`config.mk`:
```
export PLATFORM = asap7
export DESIGN_NAME = fpu_issue_queue
export DESIGN_NICKNAME = d
export VERILOG_FILES = /design/src/rtl/fpu_issue_queue.sv
export SDC_FILE = /design/constraint.sdc
export NUM_CORES = 1
export LEC_CHECK = 0
export ABC_CLOCK_PERIOD_IN_PS = 590
export BUFFER_PORTS_ARGS = -buffer_cell BUFx2_ASAP7_75t_R
export CORE_UTILIZATION = 30
export CORNER = BC
export DETAILED_ROUTE_END_ITERATION = 10
export SETUP_SLACK_MARGIN = 20.0
export SLEW_MARGIN = 10
export SYNTH_ARGS = -nofsm -noshare
export SYNTH_HDL_FRONTEND = slang
export SYNTH_SLANG_ARGS = --single-unit
```
`constraint.sdc`:
```
# times in ps, capacitances in fF
create_clock -name clk -period 590 [get_ports clk]
set_clock_uncertainty 15 [all_clocks]
set_input_delay 59 -clock clk [delete_from_list [all_inputs] [get_ports clk]]
set_output_delay 59 -clock clk [all_outputs]
set_load 1 [all_outputs]
```
`src/rtl/fpu_issue_queue.sv`:
```
// fpu_issue_queue: FIFO-buffered issue stage feeding a combinational bf16 fpu, with a registered result stage
module fpu_issue_queue #(
  parameter int DEPTH = 4,
  parameter int CNT_W = 16
) (
  input  logic                       clk,
  input  logic                       rst,
  input  logic                       in_valid_i,
  output logic                       in_ready_o,
  input  logic [3:0]                 in_op_i,
  input  logic [15:0]                in_a_i,
  input  logic [15:0]                in_b_i,
  output logic [3:0]                 fpu_op_o,
  output logic [15:0]                fpu_in1_o,
  output logic [15:0]                fpu_in2_o,
  input  logic [15:0]                fpu_out_i,
  input  logic                       fpu_ovf_i,
  output logic                       res_valid_o,
  input  logic                       res_ready_i,
  output logic [15:0]                res_data_o,
  output logic                       res_ovf_o,
  output logic                       res_illegal_o,
  input  logic                       clr_sticky_i,
  output logic                       sticky_ovf_o,
  output logic [$clog2(DEPTH):0]     level_o,
  output logic [CNT_W-1:0]           done_cnt_o
);
  localparam int AW = $clog2(DEPTH);
  logic [35:0]   mem [DEPTH];
  logic [AW-1:0] wr_ptr, rd_ptr;
  logic [35:0]   head;
  logic          push, pop, head_legal, not_empty;
  assign head       = mem[rd_ptr];
  assign head_legal = $onehot(head[35:32]);
  assign not_empty  = level_o != '0;
  // Readiness depends only on occupancy, so a full queue never accepts a same-cycle push-through
  assign in_ready_o = !rst && level_o < (AW+1)'(DEPTH);
  assign push       = in_valid_i && in_ready_o;
  assign pop        = not_empty && (!res_valid_o || res_ready_i);
  assign fpu_op_o   = (not_empty && head_legal) ? head[35:32] : 4'b0;
  assign fpu_in1_o  = (not_empty && head_legal) ? head[31:16] : 16'h0;
  assign fpu_in2_o  = (not_empty && head_legal) ? head[15:0]  : 16'h0;
  always_ff @(posedge clk) begin
    if (push) mem[wr_ptr] <= {in_op_i, in_a_i, in_b_i};
  end
  always_ff @(posedge clk) begin
    if (rst) begin
      wr_ptr        <= '0;
      rd_ptr        <= '0;
      level_o       <= '0;
      res_valid_o   <= 1'b0;
      res_data_o    <= 16'h0;
      res_ovf_o     <= 1'b0;
      res_illegal_o <= 1'b0;
      sticky_ovf_o  <= 1'b0;
      done_cnt_o    <= '0;
    end else begin
      if (push) wr_ptr <= wr_ptr + 1'b1;
      if (pop) rd_ptr <= rd_ptr + 1'b1;
      level_o <= level_o + (AW+1)'(push) - (AW+1)'(pop);
      if (pop) begin
        res_valid_o   <= 1'b1;
        res_data_o    <= head_legal ? fpu_out_i : 16'h7FC0;
        res_ovf_o     <= head_legal && fpu_ovf_i;
        res_illegal_o <= !head_legal;
      end else if (res_ready_i) begin
        res_valid_o <= 1'b0;
      end
      sticky_ovf_o <= (pop && head_legal && fpu_ovf_i) || (sticky_ovf_o && !clr_sticky_i);
      done_cnt_o   <= done_cnt_o + CNT_W'(res_valid_o && res_ready_i);
    end
  end
endmodule

```
==> results of run 1 <==
flip-flops by register name (all words and copies together) (netlist names), named ones only:
signal / cells
wr_ptr: 2
res_valid_o: 1
res_data_o: 16
rd_ptr: 2
mem: 144
sticky_ovf_o: 1
res_ovf_o: 1
done_cnt_o: 16
level_o: 3
res_illegal_o: 1
Yosys cell counts (all sizes together):
| cell type | instances |
|---|---|
| AO21 | 146 |
| AO211 | 8 |
| OR2 | 5 |
| INV | 110 |
| OAI21 | 2 |
| AOI211 | 8 |
| OR4 | 5 |
| NAND2 | 72 |
| FA | 1 |
| AOI221 | 9 |
| AND4 | 2 |
| AO32 | 10 |
| AND3 | 23 |
| AND2 | 18 |
| MAJ | 1 |
| OR5 | 1 |
| OR3 | 10 |
| NOR2 | 160 |
| XNOR2 | 11 |
| OA21 | 42 |
| OA211 | 68 |
| AOI21 | 1 |
| BUF | 73 |
| DFFHQN | 189 |
metrics by stage:
step / setup WS (ps) / std cells / utilization
detailed placement: 204.9 / 1192 / 0.3261
global placement: 208.7 / 1192 / 0.3261
global route: 113.2 / 1297 / 0.3550
CTS: 129.0 / 1285 / 0.3529
floorplan: 313.7 / 975 / -
finish: 137.8 / 1297 / 0.3550
routing by layer:
layer / track usage / vias up / share of wire
M1: - / 3535 / -
M6: 0 / 0 / 0
M4: 0.03123 / 63 / 0.084
M7: 0 / - / 0
M5: 0.02220 / 0 / 0.026
M2: 0.1406 / 4472 / 0.46
M3: 0.1058 / 294 / 0.43
worst max-delay path, cell delays in order, from the launching register on:
cell and delay (ps):
DFFHQNx3 84, INVx3 43, AOI211x1 28, OA211x2 29, OA21x2 18, OA21x2 51
OA21x2 29, BUFx2 14
path summary, 6_finish.rpt:
check             cells past startpoint  slack [ps]        endpoint
hold reg to reg                       1          28  res_data_o[12]
hold / removal                        4           6  res_data_o[14]
setup / recovery                      7         138    fpu_in1_o[7]
setup reg to reg                      7         270    sticky_ovf_o
area by class of cell:
| cell class | instances | area [um^2] | share of cell area |
|---|---|---|---|
| Multi-Input combinational cell | 603 | 60.29 | 0.4097 |
| Sequential cell | 189 | 55.14 | 0.3748 |
| Timing Repair Buffer | 213 | 15.80 | 0.1074 |
| Inverter | 110 | 4.870 | 0.03310 |
| Clock buffer | 22 | 4.549 | 0.03092 |
| Tap cell | 150 | 4.374 | 0.02973 |
| Clock inverter | 10 | 2.114 | 0.01437 |
where the power goes:
part,internal (W),switching (W)
clock,0.000230,0.000201
combinational,0.000492,0.000382
sequential,0.000803,0.000147
what timing repair did:
action                     4_1_cts  5_1_grt
gates resized for setup          0        0
hold endpoints to repair       166       29
setup endpoints to repair        0        0
hold buffers                    61       12
kinds of logic after synthesis:
family | share of synthesized area
XOR/XNOR | 0.01405
adder cells (fa/ha/maj) | 0.002649
buffers and inverters | 0.08891
flip-flops | 0.4353
AO/OA/AOI/OAI | 0.2497
AND/OR/NAND/NOR | 0.2094
==> metrics, run 1 <==
WL/cell 1.892 um; first-pass GRT wire length around 3900 um; Pwr Total 0.002255 W; Cell Area, Synth ~130 um^2; worst hold start fpu_out_i[14]; hold crit path type primary input to register; GRT Resource Usage Total 0.06057; clock-pin slew of the registers on the worst-case setup and hold paths around 14 ps; Core Footprint 414.4 um^2; port bufs 133; pin count of the biggest net entering global routing 101; Starting Density 0.3055; Die Area 508.1 um^2; Final min period ~450 ps; Seq/Total Area, Yosys 0.4353; Vias/cell ~6.4; die width around 23 um; DRT Pass-1 Iters 4; final setup fails 0; M2 wire length around 1100 um; placed cell area around 140 um^2; syn_area_per_cell around 0.13 um^2; vias ~8400; Final Max Tran Viols 0; Synth-to-Final Area Change 16.23%; Hold Slack around 6.3 ps; post-CTS setup buffer count 0; most common cell after layout, fill and taps aside BUFx2; insertion delay to the later sink of the worst-skew pair 67 ps; Crit path arrival time 378 ps; HPWL Detailed ~1600 um; Slew HR 0.2840; M3 wire length around 1100 um; Yosys reg bits about 190; CTS sink cnt roughly 190; max-cap violations 0; vias in the first global route around 7800; DR iter-0 viols 190; wire length on M4 roughly 210 um; Worst EP required around 520 ps; site row count 75; post-route cell area roughly 150 um^2; Detail Route Antenna Nets 0; fmax between 2000 and 2500 MHz; DRC Markers 0; status completed; ratio of cells with drive above 1 in the final layout 0.3531; Max clock buf depth 2; CTS root buf BUFx4; cts bufs inserted 17; crit start category register; top post-synthesis cells by area DFFHQNx1 44%, NOR2x1 11%, AO21x1 10%; Slew @ Worst Pin ~230 ps; RSZ-0062 raised after global routing false; CP Class register to output pin; highest-count cells in the layout ignoring fill and taps 207 x BUFx2, 188 x DFFHQNx1, 160 x NOR2x1; CTS tree done; IO Count 134; Ys Warns 1; die height between 20 and 25 um; layout net count 1193; # diodes 0; Mapped Cells 975; cell taking the most area after synthesis DFFHQNx1; crit path capture type output pin; setup_tns 0 ps; Routed WL between 2000 and 2500 um; PwrDens roughly 15000 nW/um^2; Pleak a little under 90 nW; Syn Nets around 1000; final worst path period share 0.7665; maximum vdd ir drop 4.089 mV; endpoints failing hold 0; GRT overflow 0; placer congestion estimate between 0.5 and 0.6; post-synth cell types 32; Crit Path Max Fanout 38; Max H-tree Level 4; Yosys top cell area share 0.4353; # fillers between 1500 and 2000
Power figures use the tool's default switching activity.
==> run 2: changes to the inputs <==
- ABC_CLOCK_PERIOD_IN_PS: 590 -> 433
- clock period: 590 -> 433 ps (I/O delays scaled with it)
==> run 2 against run 1 <==
Effect of this change:
- sequential cell count unchanged
- hold slack improved by 1.6 ps
- core utilization increased by 2.3 points
- global-route usage increased by 0.42 points
- via count increased by 8.6%
- clock-buffer cell count unchanged
- sequential power increased by 36%
- register-to-register slack got worse by 120 ps
==> metrics, run 2 (synthesized netlist as in run 1, its figures left out) <==
HPWL Detailed approximately 1600 um; port bufs about 130; Die Area between 500 and 600 um^2; WL/cell between 1.5 and 2 um; largest reg by FF count mem; Vias/cell roughly 6.3; Detail Route Antenna Nets 0; Largest register FFs around 140; Crit Path Max Fanout around 100; fmax 2542 MHz; # diodes 0; Pwr Total 0.003186 W; final setup fails 0; highest-count cells in the layout ignoring fill and taps 338 x BUFx2, 188 x DFFHQNx1, 160 x NOR2x1; # fillers 1900; vias a little over 9000; Final Max Tran Viols 0; CTS sink cnt about 190; maximum vdd ir drop between 5 and 6 mV; Synth-to-Final Area Change 23.79%; Routed WL approximately 2600 um; CP max stage delay between 60 and 70 ps; RSZ-0062 raised after global routing false; Slew @ Worst Pin between 200 and 300 ps; Worst EP required 375 ps; cts bufs inserted 17; die width roughly 23 um; PwrDens 20330 nW/um^2; first-pass GRT wire length approximately 4200 um; Pleak 95.25 nW; GRT Resource Usage Total 0.06480; site row count 75; cts repair resizes 0; die height about 23 um; layout net count roughly 1300; Hold Slack approximately 7.9 ps; family with the most delay on the worst path compound AO/OA/AOI/OAI gates; crit start category register; Final min period about 390 ps; placer congestion estimate approximately 0.53; CP Class register to output pin; crit path capture type output pin; DR iter-0 viols 157; setup_tns 0 ps; DRC Markers 0; clock-pin slew of the registers on the worst-case setup and hold paths between 10 and 15 ps; DRT Pass-1 Iters 2; CTS root buf BUFx4; IO Count between 100 and 150; hold crit path type primary input to register; CTS tree done; max-cap violations 0; Max clock buf depth 2; endpoints failing hold 0; most common cell after layout, fill and taps aside BUFx2; Core Footprint roughly 410 um^2; biggest registers after layout mem (144), done_cnt_o (16), res_data_o (16); Crit path arrival time 335 ps; GRT overflow 0; vias in the first global route around 8300; status completed; Slew HR 0.2180; crit path cell chain BUFx6f, OA211x2, OA21x2, BUFx2; insertion delay to the later sink of the worst-skew pair approximately 66 ps; post-CTS setup buffer count 0; ratio of cells with drive above 1 in the final layout 0.4221; Buf+Inv Stages, Crit Path 2; Starting Density 0.3055; Max H-tree Level 4; pin count of the biggest net entering global routing between 100 and 150; final worst path period share 0.9086; slowest cell on the critical path DFFHQNx3
==> run 2: through the flow <==
| stage | cell area [um^2] | worst slack [ps] | std cells | util |
|---|---|---|---|---|
| 2_1_floorplan | 126.6 | 172.4 | 975 | - |
| 3_3_place_gp | 135.8 | 107.9 | 1197 | 0.3277 |
| 3_5_place_dp | 135.8 | 105.3 | 1197 | 0.3277 |
| 4_1_cts | 156.3 | 30.82 | 1429 | 0.3772 |
| 5_1_grt | 156.7 | 23.66 | 1434 | 0.3782 |
| 6_report | 156.7 | 39.59 | 1434 | 0.3782 |
==> run 2: where the power goes <==
group	internal [W]	total, W	switching (W)
clock	0.000323	0.000602	0.000279
combinational	0.000736	0.00130	0.000562
sequential	0.00109	0.00129	0.000193
total	0.00215	0.00319	0.00103
==> run 2: final timing paths <==
| kind | start | end | slack, ps | cells past startpoint |
|---|---|---|---|---|
| hold / removal | fpu_out_i[5] | res_data_o[5] | 8 | 5 |
| setup / recovery | register | fpu_in1_o[14] | 40 | 4 |
| setup reg to reg | register | sticky_ovf_o | 146 | 7 |
| hold reg to reg | res_illegal_o | res_illegal_o | 30 | 2 |
==> run 2: layer usage <==
layer | vias to the layer above | wire length [um] | GRT usage
M7 | - | 0 | 0
M6 | 0 | 0 | 0
M5 | 0 | 65 | 0.01910
M4 | 67 | 243 | 0.03597
M3 | 372 | 1163 | 0.1158
M2 | 4837 | 1169 | 0.1491
M1 | 3811 | - | -
==> run 2: cell type report <==
class	count	area [um^2]	share of cell area
Clock inverter	10	1.254	0.008001
Timing Repair Buffer	349	26.03	0.1661
Tap cell	150	4.374	0.02791
Multi-Input combinational cell	604	60.39	0.3853
Clock buffer	22	4.666	0.02977
Sequential cell	189	55.14	0.3518
Inverter	110	4.870	0.03107
==> run 2: what timing repair did <==
| action | in CTS | in global routing |
|---|---|---|
| endpoints found under the hold margin | 169 | 8 |
| hold buffers | 200 | 4 |
| setup endpoints to repair | 0 | 30 |
==> run 2: worst register-to-register path: stages (launching register included) <==
cell and delay, ps:
DFFHQNx3 67, INVx3 31, AOI211x1 27, OA211x2 28, OA21x2 20, OR2x2 34
AO32x1 46, BUFx2 14
==> run 3: changes to the inputs <==
- PLACE_DENSITY: default -> 0.48
==> run 3 against run 2 <==
Effect of this change:
- first-iteration DRC count decreased by 17%
- setup slack improved by 18 ps
- register-to-register slack improved by 4 ps
- sequential share of layout area about the same
- total power increased by 0.54%
- critical path depth increased by 3
- sequential cell count unchanged
- core utilization about the same
- clock power increased by 3.5%
- largest cell class unchanged
==> metrics, run 3 (synthesized netlist as in run 1, its figures left out) <==
Routed WL approximately 2600 um; internal cell power around 0.0022 W; site row count 75; DR iter-0 viols approximately 130; most common cell after layout, fill and taps aside BUFx2; ratio of cells with drive above 1 in the final layout 0.4226; Core Footprint 414.4 um^2; clock-pin slew of the registers on the worst-case setup and hold paths approximately 15 ps; vias in the first global route between 8000 and 9000; Vias/cell approximately 6.2; die height between 20 and 25 um; IO Count between 100 and 150; crit path capture type output pin; max-cap violations 0; fmax 2661 MHz; # diodes 0; highest-count cells in the layout ignoring fill and taps 337 x BUFx2, 188 x DFFHQNx1, 160 x NOR2x1; DRC Markers 0; Combinational Power Share 0.404; setup_tns 0 ps; placed cell area ~140 um^2; Final min period about 380 ps; biggest registers after layout mem (144), done_cnt_o (16), res_data_o (16); Synth-to-Final Area Change 23.78%; status completed; hold crit path type primary input to register; crit start category register; die width 22.54 um; first-pass GRT wire length 4121 um; Net Switching roughly 0.001 W; Slew HR 0.4445; Max clock buf depth 2; Max H-tree Level 4; Detail Route Antenna Nets 0; cts repair resizes 0; pin count of the biggest net entering global routing 65; insertion delay to the later sink of the worst-skew pair between 60 and 70 ps; post-route cell area 156.7 um^2; GRT overflow 0; final worst path period share 0.8680; RSZ-0062 raised after global routing false; # fillers a little over 2000; Crit Path Max Fanout 18; cts bufs inserted 17; Largest register FFs 144; HPWL Detailed 1618 um; Sequential Power Share 0.402; CP Class register to output pin; GRT Resource Usage Total 0.06458; Die Area about 500 um^2; Hold Slack approximately 7.7 ps; endpoints failing hold 0; Clk pwr share 0.195; DRT Pass-1 Iters 4; dpl ws roughly 100 ps; Worst EP required 375 ps; WL/cell around 1.8 um; vias 8835; final setup fails 0; CTS sink cnt around 190; port bufs about 130; CTS root buf BUFx4; Crit path arrival time 318 ps; Pleak about 95 nW; maximum vdd ir drop 4.463 mV; Final Max Tran Viols 0; PwrDens 20440 nW/um^2; largest reg by FF count mem; layout net count 1331; Slew @ Worst Pin 177.7 ps; switching share of total power 0.3147; placer congestion estimate ~0.53; final setup margin approximately 57 ps; R2R setup slack approximately 150 ps; CTS tree done; Starting Density 0.3055
## run 3: path summary, 6_finish.rpt
kind	startpoint	endpoint	cells past startpoint
max	register	fpu_in1_o[6]	7
min	fpu_out_i[2]	res_data_o[2]	5
max reg2reg	register	sticky_ovf_o	7
min reg2reg	res_illegal_o	res_illegal_o	2
## run 3: what timing repair did
action,4_1_cts,5_1_grt
endpoints found under the setup margin,0,31
hold endpoints to repair,169,4
hold buffers,203,1
setup buffers,0,0
## run 3: per-stage QoR
| stage | total power [W] | std cells | util |
|---|---|---|---|
| after floorplan | 0.002362 | 975 | - |
| after global placement | 0.002499 | 1198 | 0.3275 |
| after detailed placement | 0.002497 | 1198 | 0.3275 |
| after CTS | 0.003223 | 1433 | 0.3777 |
| after global routing | 0.003326 | 1435 | 0.3781 |
| final | 0.003204 | 1435 | 0.3781 |
## run 3: cell type report
type	count	area [um^2]	share of cell area
Multi-Input combinational cell	604	60.39	0.3854
Sequential cell	189	55.14	0.3519
Timing Repair Buffer	350	25.94	0.1655
Clock buffer	28	5.642	0.03601
Inverter	110	4.870	0.03108
Tap cell	150	4.374	0.02791
Clock inverter	4	0.3499	0.002233
## run 3: metal layers
metal,vias up,wire (um),GRT usage
M3,305,1169,0.1167
M2,4649,1181,0.1472
M4,68,215,0.03429
M7,-,0,0
M5,0,65,0.02037
M1,3813,-,-
M6,0,0,0
## run 3: critical path: stages (launching register included)
cell and delay [ps]:
DFFHQNx3 67, INVx3 29, AOI211x1 25, OA211x2 28, OA21x2 20, OA21x2 34
OA21x2 23, BUFx2 13
## run 3: power by group through the flow
stage	logic, W	registers [W]	clock network (W)
after global placement	0.00119	0.00131	0
after detailed placement	0.00119	0.00131	0
final	0.00129	0.00129	0.000623
after floorplan	0.00107	0.00129	0
after CTS	0.00130	0.00129	0.000636
after global routing	0.00137	0.00130	0.000656
